--- src/rtl/hazard_pkg.sv ---
// hazard_pkg: types and helpers shared by the hazard scoreboard.
//   slot_t    : one in-flight producer record {valid, rd, load}
//   FWD_RF    : forward-select value meaning "use the ID/EX regfile operand"
//   fwd_w()   : forward-select width for a given load latency
// RD_MAX_W bounds the register address width that fits in a slot. Narrower
// addresses are zero-extended on entry.
package hazard_pkg;

    localparam int RD_MAX_W = 8;
    localparam int FWD_RF   = 0;

    typedef struct packed {
        logic                valid;
        logic [RD_MAX_W-1:0] rd;
        logic                load;
    } slot_t;

    // The select must encode 0 (regfile) through DEPTH-1, with DEPTH = lat+2.
    function automatic int fwd_w(input int load_lat);
        return $clog2(load_lat + 2);
    endfunction

endpackage

--- src/rtl/hazard_slot_shift.sv ---
// hazard_slot_shift: DEPTH-entry shift register of in-flight producers.
// slot 0 = EX ... slot DEPTH-1 = WB.
//   clk_i, rst_i : clock, synchronous active-high reset (all slots invalid)
//   hold_i       : freeze every slot
//   bubble_i     : advance, but slot 0 receives an invalid entry
//   slot_in_i    : entry loaded into slot 0 on a normal advance
//   slots_o      : current slot contents
module hazard_slot_shift
    import hazard_pkg::*;
#(
    parameter int DEPTH = 3
) (
    input  logic                  clk_i,
    input  logic                  rst_i,
    input  logic                  hold_i,
    input  logic                  bubble_i,
    input  slot_t                 slot_in_i,
    output slot_t [DEPTH-1:0]     slots_o
);

    slot_t [DEPTH-1:0] slots_q;
    slot_t [DEPTH-1:0] slots_d;

    always_comb begin
        slots_d = slots_q;
        if (!hold_i) begin
            slots_d[0] = bubble_i ? '0 : slot_in_i;
            for (int i = 1; i < DEPTH; i++) begin
                slots_d[i] = slots_q[i-1];
            end
        end
    end

    always_ff @(posedge clk_i) begin
        if (rst_i) begin
            slots_q <= '0;
        end else begin
            slots_q <= slots_d;
        end
    end

    assign slots_o = slots_q;

endmodule

--- src/rtl/hazard_scoreboard.sv ---
// hazard_scoreboard: load-use hazard detection and EX forwarding control for
// the in-order pipeline.
//   clk_i, rst_i                 : clock, synchronous active-high reset
//   id_valid_i                   : ID holds a real instruction
//   id_rs_i/id_rs_use_i          : ID source A and its read enable
//   id_rt_i/id_rt_use_i          : ID source B and its read enable
//   id_rd_i/id_wen_i/id_load_i   : ID destination, write enable, load flag
//   flush_i                      : kill the ID instruction (branch redirect)
//   mem_busy_i                   : freeze the whole pipeline
//   pc_stall_o/ifid_stall_o      : hold PC / IF-ID (combinational)
//   bubble_o                     : zero ID/EX control (combinational)
//   fwd_rs_o/fwd_rt_o            : EX operand source, 0 = regfile, k = slot k
// Optional macro HAZ_PERF_EN adds perf_stall_o / perf_freeze_o, saturating
// 32-bit counts of load-use stall cycles and mem_busy cycles.
module hazard_scoreboard
    import hazard_pkg::*;
#(
    parameter  int REG_AW   = 5,
    parameter  int LOAD_LAT = 1,
    localparam int DEPTH    = LOAD_LAT + 2,
    localparam int FW       = fwd_w(LOAD_LAT)
) (
    input  logic              clk_i,
    input  logic              rst_i,
    input  logic              id_valid_i,
    input  logic [REG_AW-1:0] id_rs_i,
    input  logic              id_rs_use_i,
    input  logic [REG_AW-1:0] id_rt_i,
    input  logic              id_rt_use_i,
    input  logic [REG_AW-1:0] id_rd_i,
    input  logic              id_wen_i,
    input  logic              id_load_i,
    input  logic              flush_i,
    input  logic              mem_busy_i,
    output logic              pc_stall_o,
    output logic              ifid_stall_o,
    output logic              bubble_o,
    output logic [FW-1:0]     fwd_rs_o,
    output logic [FW-1:0]     fwd_rt_o
`ifdef HAZ_PERF_EN
    ,
    output logic [31:0]       perf_stall_o,
    output logic [31:0]       perf_freeze_o
`endif
);

    slot_t [DEPTH-1:0]   slots;
    slot_t               slot_in;
    logic [RD_MAX_W-1:0] rs_ext, rt_ext;
    logic [FW-1:0]       rs_sel, rt_sel;
    logic                rs_ready, rt_ready;
    logic                load_use;
    logic                kill_id;
    logic [FW-1:0]       fwd_rs_q, fwd_rs_d, fwd_rt_q, fwd_rt_d;

    assign rs_ext = RD_MAX_W'(id_rs_i);
    assign rt_ext = RD_MAX_W'(id_rt_i);

    // Scan oldest to youngest so the youngest match overwrites. The WB slot
    // is excluded: the regfile writes before it is read.
    always_comb begin
        rs_sel   = FW'(FWD_RF);
        rt_sel   = FW'(FWD_RF);
        rs_ready = 1'b1;
        rt_ready = 1'b1;
        for (int j = DEPTH - 2; j >= 0; j--) begin
            if (id_valid_i && id_rs_use_i && (id_rs_i != '0) &&
                slots[j].valid && (slots[j].rd == rs_ext)) begin
                rs_sel   = FW'(j + 1);
                rs_ready = !slots[j].load || (j >= LOAD_LAT);
            end
            if (id_valid_i && id_rt_use_i && (id_rt_i != '0) &&
                slots[j].valid && (slots[j].rd == rt_ext)) begin
                rt_sel   = FW'(j + 1);
                rt_ready = !slots[j].load || (j >= LOAD_LAT);
            end
        end
    end

    assign load_use = !rs_ready || !rt_ready;
    assign kill_id  = flush_i || load_use;

    always_comb begin
        pc_stall_o   = 1'b0;
        ifid_stall_o = 1'b0;
        bubble_o     = 1'b0;
        if (rst_i) begin
            pc_stall_o = 1'b0;
        end else if (mem_busy_i) begin
            pc_stall_o   = 1'b1;
            ifid_stall_o = 1'b1;
        end else if (flush_i) begin
            // PC must be free to take the redirect even when a hazard exists.
            bubble_o = 1'b1;
        end else if (load_use) begin
            pc_stall_o   = 1'b1;
            ifid_stall_o = 1'b1;
            bubble_o     = 1'b1;
        end
    end

    assign slot_in = '{valid: id_valid_i && id_wen_i && (id_rd_i != '0),
                       rd:    RD_MAX_W'(id_rd_i),
                       load:  id_load_i};

    hazard_slot_shift #(.DEPTH(DEPTH)) u_shift (
        .clk_i     (clk_i),
        .rst_i     (rst_i),
        .hold_i    (mem_busy_i),
        .bubble_i  (kill_id),
        .slot_in_i (slot_in),
        .slots_o   (slots)
    );

    always_comb begin
        fwd_rs_d = fwd_rs_q;
        fwd_rt_d = fwd_rt_q;
        if (!mem_busy_i) begin
            fwd_rs_d = kill_id ? FW'(FWD_RF) : rs_sel;
            fwd_rt_d = kill_id ? FW'(FWD_RF) : rt_sel;
        end
    end

    always_ff @(posedge clk_i) begin
        if (rst_i) begin
            fwd_rs_q <= '0;
            fwd_rt_q <= '0;
        end else begin
            fwd_rs_q <= fwd_rs_d;
            fwd_rt_q <= fwd_rt_d;
        end
    end

    assign fwd_rs_o = fwd_rs_q;
    assign fwd_rt_o = fwd_rt_q;

`ifdef HAZ_PERF_EN
    logic [31:0] perf_stall_q, perf_freeze_q;
    logic        stall_cycle;

    assign stall_cycle = !mem_busy_i && !flush_i && load_use;

    always_ff @(posedge clk_i) begin
        if (rst_i) begin
            perf_stall_q  <= '0;
            perf_freeze_q <= '0;
        end else begin
            if (stall_cycle && (perf_stall_q != 32'hFFFF_FFFF)) begin
                perf_stall_q <= perf_stall_q + 32'd1;
            end
            if (mem_busy_i && (perf_freeze_q != 32'hFFFF_FFFF)) begin
                perf_freeze_q <= perf_freeze_q + 32'd1;
            end
        end
    end

    assign perf_stall_o  = perf_stall_q;
    assign perf_freeze_o = perf_freeze_q;
`endif

endmodule

--- config.mk ---
export PLATFORM = asap7
export DESIGN_NAME = hazard_scoreboard
export DESIGN_NICKNAME = d
export VERILOG_FILES = /design/src/rtl/hazard_pkg.sv /design/src/rtl/hazard_slot_shift.sv /design/src/rtl/hazard_scoreboard.sv
export SDC_FILE = /design/constraint.sdc
export NUM_CORES = 1
export LEC_CHECK = 0
export BUFFER_PORTS_ARGS = -buffer_cell BUFx2_ASAP7_75t_R
export CORE_MARGIN = 0.5
export CORE_UTILIZATION = 25
export CORNER = TC
export DETAILED_ROUTE_END_ITERATION = 7
export PLACE_DENSITY_LB_ADDON = 0.12
export RECOVER_POWER = 50
export SLEW_MARGIN = 10
export SYNTH_ARGS = -nofsm -noshare
export SYNTH_HDL_FRONTEND = slang
export SYNTH_SLANG_ARGS = --single-unit
--- constraint.sdc ---
# times in ps, capacitances in fF
create_clock -name clk_i -period 430 [get_ports clk_i]
set_input_delay 86 -clock clk_i [delete_from_list [all_inputs] [get_ports clk_i]]
set_output_delay 86 -clock clk_i [all_outputs]
set_load 5 [all_outputs]
After elaboration in Yosys (flattened, before gate mapping):

Index checks and enable logic that the tools add are counted.

* equal/unequal tests: 4
* muxes and demuxes: 16
* reduce and logical (&&, ||, !) cells: 22

Operators with widths (number)
* $eq 8x5->1: 4
* $reduce_bool 5->1: 3
* $logic_and 1x1->1: 14
* $mux 2: 6
* $mux 10: 1
* $mux 1: 9
* $logic_not 1->1: 3
* $logic_or 1x1->1: 2

* output and inout port bits: 7
* input port bits: 24
* bits in registers: 23

Depth between registers and ports, before layout:

Gate-level depths: netlist of run 1.

* depth after elaboration: 11
* mapped depth: 7
* gate-level depth less buffers: 6

By module:

From an unflattened synthesis of run 1, not the netlist that was laid out.

* cells, all modules: 213
* area, all modules: 27.396 sq um

By module, submodules not included
* hazard_slot_shift: times used 1, sequential area each 8.748 sq um, cells an instance 134, area each 17.919 sq um
* hazard_scoreboard: times used 1, sequential area each 1.166 sq um, cells an instance 79, area each 9.477 sq um

Worst setup path before layout of run 1:

No wires, ideal clock.

* kind: input -> output
* from: input port id_rt_i[2]
* to: output port pc_stall_o
* setup slack: 10.4 ps
* buffers on the path: 1
* stages on the path: 7
* arrival time: 333.6 ps
* cells stage by stage: XNOR2x2 OR5x1 OR4x1 AO21x2 OA21x2 NOR2x1 BUFx2

* longest elaborated chain between the ends: 11
* elaborated cells between the ends (all ways): 12
* those cells by class: eq/ne: 1; mux: 5; reduce/logical: 6

RTL lines
* start, declared: RTL line hazard_scoreboard.sv:28 `input logic [REG_AW-1:0] id_rt_i,`
* $reduce_bool 5->1: RTL line hazard_scoreboard.sv:72 `if (id_valid_i && id_rt_use_i && (id_rt_i != '0) &&`
* $logic_and 1x1->1 (2 in a row): RTL line hazard_scoreboard.sv:72
* $logic_and 1x1->1 (*): RTL line hazard_scoreboard.sv:73 `slots[j].valid && (slots[j].rd == rt_ext)) begin`
* $mux 1 (*): RTL line hazard_scoreboard.sv:72
* $logic_not 1->1 (*): RTL line hazard_scoreboard.sv:80 `assign load_use = !rs_ready || !rt_ready;`
* $logic_or 1x1->1 (*): RTL line hazard_scoreboard.sv:80
* $mux 1 (*) (4 in a row)
* end, declared: RTL line hazard_scoreboard.sv:35 `output logic pc_stall_o,`

Every way passes the cells marked *; elsewhere a longest branch is shown, timed or not.

Worst setup path after layout of run 1:

* from: register u_shift.slots_q (netlist bit u_shift.slots_o[4])
* to: output port pc_stall_o

* longest elaborated chain between the ends: 9
* elaborated cells between the ends (all ways): 13
* those cells by class: eq/ne: 2; mux: 6; reduce/logical: 5

RTL lines
* start, declared: RTL line hazard_slot_shift.sv:21 `slot_t [DEPTH-1:0] slots_q;`
* start signal, assigned: RTL line hazard_slot_shift.sv:38 `slots_q <= slots_d;`
* $eq 8x5->1 (on tied branches): RTL line hazard_scoreboard.sv:68, hazard_scoreboard.sv:73
* $logic_and 1x1->1 (on tied branches): RTL line hazard_scoreboard.sv:68, hazard_scoreboard.sv:73
* $mux 1 (on tied branches): RTL line hazard_scoreboard.sv:67, hazard_scoreboard.sv:72
* $logic_not 1->1: RTL line hazard_scoreboard.sv:80
* $logic_or 1x1->1 (*): RTL line hazard_scoreboard.sv:80
* $mux 1 (*): RTL line hazard_scoreboard.sv:95 `end else if (load_use) begin`
* $mux 1 (*): RTL line hazard_scoreboard.sv:92 `end else if (flush_i) begin`
* $mux 1 (*): RTL line hazard_scoreboard.sv:89 `end else if (mem_busy_i) begin`
* $mux 1 (*): RTL line hazard_scoreboard.sv:87 `if (rst_i) begin`

Marked as above.

==> impl_metrics.json, run 1 <==
{
  "status": "finished, final reports clean",
  "ys_warn_count": 1,
  "seq_area_frac_synth": 0.3189,
  "crit_required_ps": 344,
  "cts.sinks": 17,
  "path_clk_slew_ps": 30,
  "cts_tree": "done",
  "timing.final.crit_period_ps": 422.1,
  "groute.usage.overall": 0.05410,
  "grt-ovfl-total": 0,
  "critical_path_buf_inv_count": 1,
  "path_max_fanout": 4,
  "maxUsedRoutingLayer": "M5",
  "critPathSlowestCell": "DFFHQNx1",
  "cp.depth": 7,
  "layout-drive-gt1-share": 0.5366,
  "ys_ff_latch": 17,
  "numCtsBuffers": 3,
  "rows": 29,
  "wl_per_cell_um": 1.532,
  "core-area_um2": 61.31,
  "antennaDiodeCount": 0,
  "seq_area_um2": 4.957,
  "start_util": 0.2535,
  "crit_family": "simple AND/OR/NAND/NOR gates",
  "fillers": 321,
  "setup_viol": 0,
  "synth.avg_cell_area_um2": 0.1264,
  "fin_tns_setup_ps": 0,
  "htree_levels": 1,
  "drtAntennaViolNets": 0,
  "drv_cap": 0,
  "drtPass1Iterations": 2,
  "chipWidth_um": 8.884,
  "max_stage_delay_ps": 71,
  "drt_iter0_drc": 19,
  "wirelength_um": 340,
  "final-max-slew-violation-count": 0,
  "io_buffers": 30,
  "critical_path_class": "flop to primary output",
  "finalHoldViolations": 0,
  "drc": 0,
  "yosysUniqueCellTypes": 25,
  "cts_buffer_depth": 2,
  "ir_drop_uv": 899.7,
  "globalplace.congestion": 0.4830,
  "rrSetupSlack_ps": 117,
  "powerDensity_nw_per_um2": 4970,
  "reg2reg_from": "u_shift.slots_o[4]$_SDFFE_PP0N_",
  "worst_pin_slew_ps": 96.62,
  "synthCells": 123,
  "end_kind": "primary output",
  "syn2layout_area_growth_pct": 31.24,
  "cts_root_buf": "BUFx2",
  "cp.arrival_ps": 336,
  "die_area_um2": 78.93,
  "die_y_um": 8.884,
  "multi_input_area_um2": 9.637,
  "cp_cell_sequence": "XNOR2x2, OR5x1, OR4x1, AO21x2, OA21x2, NOR2x1, BUFx3",
  "grt_pass1_wl_um": 531,
  "viasPerCell": 5.455,
  "dp_hpwl_um": 277.4,
  "start_kind": "flop",
  "whs_ps": 68.78,
  "syn-num-nets": 147,
  "timing.fmax_mhz": 2369,
  "ios": 31,
  "crit_end": "pc_stall_o",
  "m3_length_um": 156,
  "hold_class": "flop to flop",
  "r2r-end": "fwd_rt_o[0]$_SDFFE_PP0N_",
  "wl_m2_um": 153,
  "min_period_over_period": 0.9817,
  "fin_skew_ps": 3.239,
  "clock_latency_ps": 44,
  "worstRegToRegCells": 7,
  "finish.net_count": 189,
  "worstHoldStart": "u_shift.slots_o[0]$_SDFFE_PP0N_",
  "postCtsHoldBufs": 0,
  "startpoint": "u_shift.slots_o[4]$_SDFFE_PP0N_",
  "p_leak_nw": 17.17,
  "syn_area_um2": 15.54,
  "vias": 1211,
  "m4_length_um": 21,
  "grt_max_degree": 27,
  "slew_headroom": 0.6981,
  "grt_pass1_vias": 1203
}
[worst reg2reg max path, stage delays in order, from the launching register on]
cell and delay (ps):
DFFHQNx1 71, XNOR2x2 41, OR5x1 47, OR4x1 38
AO21x2 31, BUFx3 22, AO22x2 36, AND2x2 26
[what timing repair did]
action                     4_1_cts  5_1_grt
pin swaps                        0        5
resized for setup                0        2
setup buffers                    3        3
setup endpoints to repair        2        2
[flip-flops by register name (all words and copies together) (netlist names)]
name,cells
fwd_rs_o,2
u_shift.slots_o,13
fwd_rt_o,2
[stage by stage]
| step | instance area [µm²] | worst slack, ps | std cells | utilization | total power, mW |
|---|---|---|---|---|---|
| final | 20.40 | 7.856 | 222 | 0.3327 | 0.1014 |
| after global routing | 20.40 | -1.508 | 222 | 0.3327 | 0.1043 |
| after global placement | 19.57 | 15.92 | 212 | 0.3191 | 0.07816 |
| after detailed placement | 19.57 | 14.73 | 212 | 0.3191 | 0.07824 |
| after floorplan | 15.54 | 10.40 | 123 | - | 0.07015 |
| after CTS | 20.12 | 0.4222 | 219 | 0.3282 | 0.1013 |
[layout make-up]
class	count	area share
Multi-Input combinational cell	87	0.4725
Clock buffer	4	0.01430
Inverter	15	0.03217
Timing Repair Buffer	41	0.1551
Sequential cell	17	0.2430
Tap cell	58	0.08292
[layout by cell type, fill, tap and decap left out, types with 2 or more instances in the layout]
cell type  netlist  layout
INVx1           15      15
OAI22x1          2       2
OR5x1            5       5
OA211x2          6       6
DFFHQNx1        17      17
AND2x2          18      18
XOR2x2           5       5
OR3x1            2       2
AO21x1           8       8
BUFx2            4      33
OA21x2           2       2
XNOR2x2          9       9
AO32x1           3       3
BUFx3            0      12
NOR2x1           7       7
NAND2x1          8       8
OR4x1            2       2
AND5x1           2       2
[routing by layer]
metal	GRT usage	up-vias
M2	0.1261	634
M6	0	0
M1	-	507
M4	0.01856	14
M7	0	-
M5	0.01658	0
M3	0.1023	56
[cells by family (layout without fill, tap and decap cells)]
| kind of cell | count (synthesis) | count (layout) | synth area share |
|---|---|---|---|
| and+or+nand+nor | 47 | 47 | 0.2852 |
| AOI/OAI and AO/OA | 26 | 26 | 0.1904 |
| buffers and inverters | 19 | 60 | 0.06098 |
| DFF | 17 | 17 | 0.3189 |
| xor gates and xnor gates | 14 | 14 | 0.1445 |
[cell usage after synthesis]
cell | n | area [µm²]
AND2x2 | 18 | 1.575
DFFHQNx1 | 17 | 4.957
OAI21x1 | 1 | 0.1166
AO22x2 | 1 | 0.1458
NAND2x1 | 8 | 0.6998
AO32x1 | 3 | 0.3499
XOR2x2 | 5 | 0.8019
INVx1 | 15 | 0.6561
NAND3x1 | 1 | 0.1604
AO21x1 | 8 | 0.6998
OAI22x1 | 2 | 0.2916
AO21x2 | 1 | 0.1021
AND5x1 | 2 | 0.2333
OR5x1 | 5 | 0.5832
OA211x2 | 6 | 0.6998
AO222x2 | 1 | 0.1750
OR4x1 | 2 | 0.2041
XNOR2x2 | 9 | 1.443
AND4x1 | 1 | 0.1021
AOI211x1 | 1 | 0.1750
BUFx2 | 4 | 0.2916
NOR2x1 | 7 | 0.6124
OA21x2 | 2 | 0.2041
OR3x1 | 2 | 0.1750
AND3x1 | 1 | 0.08748
[where the power goes]
part	total [mW]	internal, mW	switching (mW)
clock	0.0238	0.00950	0.0143
sequential	0.0510	0.0487	0.00227
combinational	0.0266	0.0155	0.0111
total	0.101	0.0737	0.0276
[worst min path at each step]
stage,end,cells past startpoint
global route,u_shift.slots_o[0]$_SDFFE_PP0N_,2
global placement,u_shift.slots_o[0]$_SDFFE_PP0N_,2
detailed placement,u_shift.slots_o[0]$_SDFFE_PP0N_,2
CTS,u_shift.slots_o[0]$_SDFFE_PP0N_,2
floorplan,u_shift.slots_o[0]$_SDFFE_PP0N_,2
finish,u_shift.slots_o[0]$_SDFFE_PP0N_,2
(Power assumes the default switching activity.)
==> inputs of run 2 (changes only) <==
--- a/config.mk
+++ b/config.mk
@@ -7,7 +7,7 @@
 export LEC_CHECK = 0
 export BUFFER_PORTS_ARGS = -buffer_cell BUFx2_ASAP7_75t_R
 export CORE_MARGIN = 0.5
-export CORE_UTILIZATION = 25
+export CORE_UTILIZATION = 53
 export CORNER = TC
 export DETAILED_ROUTE_END_ITERATION = 7
 export PLACE_DENSITY_LB_ADDON = 0.12
==> run 2 against run 1 <==
Compared with the run above: combinational power shrank 2%; die area fell by 48%; non-clock buffer count fell by 4; count of clock-buffer cells in the layout unchanged; clock power about the same; register-to-register slack better by 19 ps; wire length down 12%; sequential cell count stayed put; clock skew hardly changed; sequential share of layout area rose by 1.1 points; core utilization grew 38 points; final area shrank 4.5%; critical path type unchanged.
==> impl_metrics.json, run 2 (same netlist as run 1, synthesis figures left out) <==
{
  "status": "finished, final reports clean",
  "drt_iter0_drc": 23,
  "numCtsBuffers": 3,
  "m3_length_um": 152,
  "finish.net_count": 185,
  "final_common_cell": "BUFx2",
  "drtPass1Iterations": 2,
  "fin_skew_ps": 3.218,
  "chipWidth_um": 6.415,
  "clock_latency_ps": 44,
  "cts_buffer_depth": 2,
  "grt-ovfl-total": 0,
  "rows": 19,
  "grt_pass1_wl_um": 508,
  "drv_cap": 0,
  "wl_per_cell_um": 1.515,
  "largest_register_ffs": 13,
  "path_clk_slew_ps": 30,
  "grt_pass1_vias": 1255,
  "path_max_fanout": 6,
  "cts.sinks": 17,
  "finalPower_mw": 0.1009,
  "crit_required_ps": 344,
  "timing.fmax_mhz": 2358,
  "timing.final.crit_period_ps": 424.2,
  "postPlaceCellArea_um2": 18.81,
  "syn2layout_area_growth_pct": 25.33,
  "final_cell_mix": "BUFx2, AND2x2, DFFHQNx1",
  "layout-drive-gt1-share": 0.5250,
  "start_util": 0.5667,
  "hold_depth": 2,
  "placed_cells_incl_taps": 190,
  "worstRegToRegCells": 6,
  "wl_m2_um": 111,
  "timing.final.ws_setup_ps": 5.823,
  "grt_setup_unrepaired": "true",
  "core-area_um2": 27.43,
  "worst_pin_slew_ps": 97.90,
  "ios": 31,
  "finalHoldViolations": 0,
  "seq_area_um2": 4.957,
  "end_kind": "primary output",
  "htree_levels": 1,
  "finalNonFillerCells": 198,
  "multi_input_area_um2": 9.637,
  "slew_headroom": 0.6941,
  "final_area_um2": 19.48,
  "m4_length_um": 26,
  "dp_slack_ps": 12.52,
  "p_leak_nw": 16.57,
  "drc": 0,
  "drtAntennaViolNets": 0,
  "final-max-slew-violation-count": 0,
  "grt_max_degree": 28,
  "antennaDiodeCount": 0,
  "ir_drop_uv": 2342,
  "die_y_um": 6.415,
  "io_buffers": 30,
  "vias": 1238,
  "setup_viol": 0,
  "cts_tree": "done",
  "die_area_um2": 41.15,
  "powerDensity_nw_per_um2": 5182,
  "whs_ps": 71.56,
  "globalplace.congestion": 0.5128,
  "viasPerCell": 6.253,
  "critical_path_class": "flop to primary output",
  "cts_root_buf": "BUFx2",
  "min_period_over_period": 0.9865,
  "wirelength_um": 300,
  "start_kind": "flop",
  "fillers": 158,
  "hold_class": "flop to flop",
  "cp.arrival_ps": 338,
  "dp_hpwl_um": 237.2,
  "groute.usage.overall": 0.09551
}
## run 2: changes by cell type in the layout (fill, tap and decap cells not counted)
cell / previous run / this run
BUFx3: 12 / 9
BUFx2: 33 / 32
## run 2: area by class of cell
class | count | area share
Multi-Input combinational cell | 87 | 0.4948
Sequential cell | 17 | 0.2545
Timing Repair Buffer | 37 | 0.1452
Tap cell | 38 | 0.05689
Inverter | 15 | 0.03368
Clock buffer | 4 | 0.01497
## run 2: layer usage
metal	up-vias	global-route usage	part of all wire
M4	22	0.02227	0.087
M2	635	0.2092	0.37
M6	0	0	0
M1	499	-	-
M5	0	0.03538	0.030
M7	-	0	0
M3	82	0.1983	0.51
## run 2: path summary, 6_finish.rpt
kind / startpoint / endpoint / slack (ps)
worst min-delay path: u_shift.slots_o[0]$_SDFFE_PP0N_ / u_shift.slots_o[0]$_SDFFE_PP0N_ / 72
worst max register to register: u_shift.slots_o[3]$_SDFFE_PP0N_ / u_shift.slots_o[0]$_SDFFE_PP0N_ / 136
worst max-delay path: u_shift.slots_o[3]$_SDFFE_PP0N_ / ifid_stall_o / 6
worst min register to register: u_shift.slots_o[0]$_SDFFE_PP0N_ / u_shift.slots_o[0]$_SDFFE_PP0N_ / 72
## run 2: where the power goes
group          internal, mW  total (mW)  switching [mW]
Sequential           0.0487      0.0510         0.00229
Clock               0.00950      0.0239          0.0144
Combinational        0.0150      0.0260          0.0110
## run 2: per-stage QoR
stage / util / setup TNS [ps]
2_1_floorplan: - / 0
3_3_place_gp: 0.6858 / 0
3_5_place_dp: 0.6858 / 0
4_1_cts: 0.7060 / -4.536
5_1_grt: 0.7103 / -4.685
6_report: 0.7103 / 0
## run 2: worst max-delay path, cell delays in order (launching register included)
cell and delay, ps:
DFFHQNx1 69, XNOR2x2 40, OR5x1 47, OR4x1 37, AO21x2 34, OA21x2 27, NOR2x1 12, BUFx3 25
## run 2: what timing repair did
item	4_1_cts	5_1_grt
pin swaps	0	8
resized for setup	0	2
endpoints found under the hold margin	0	0
setup buffers	3	1
endpoints found under the setup margin	2	2
hold buffers	0	0
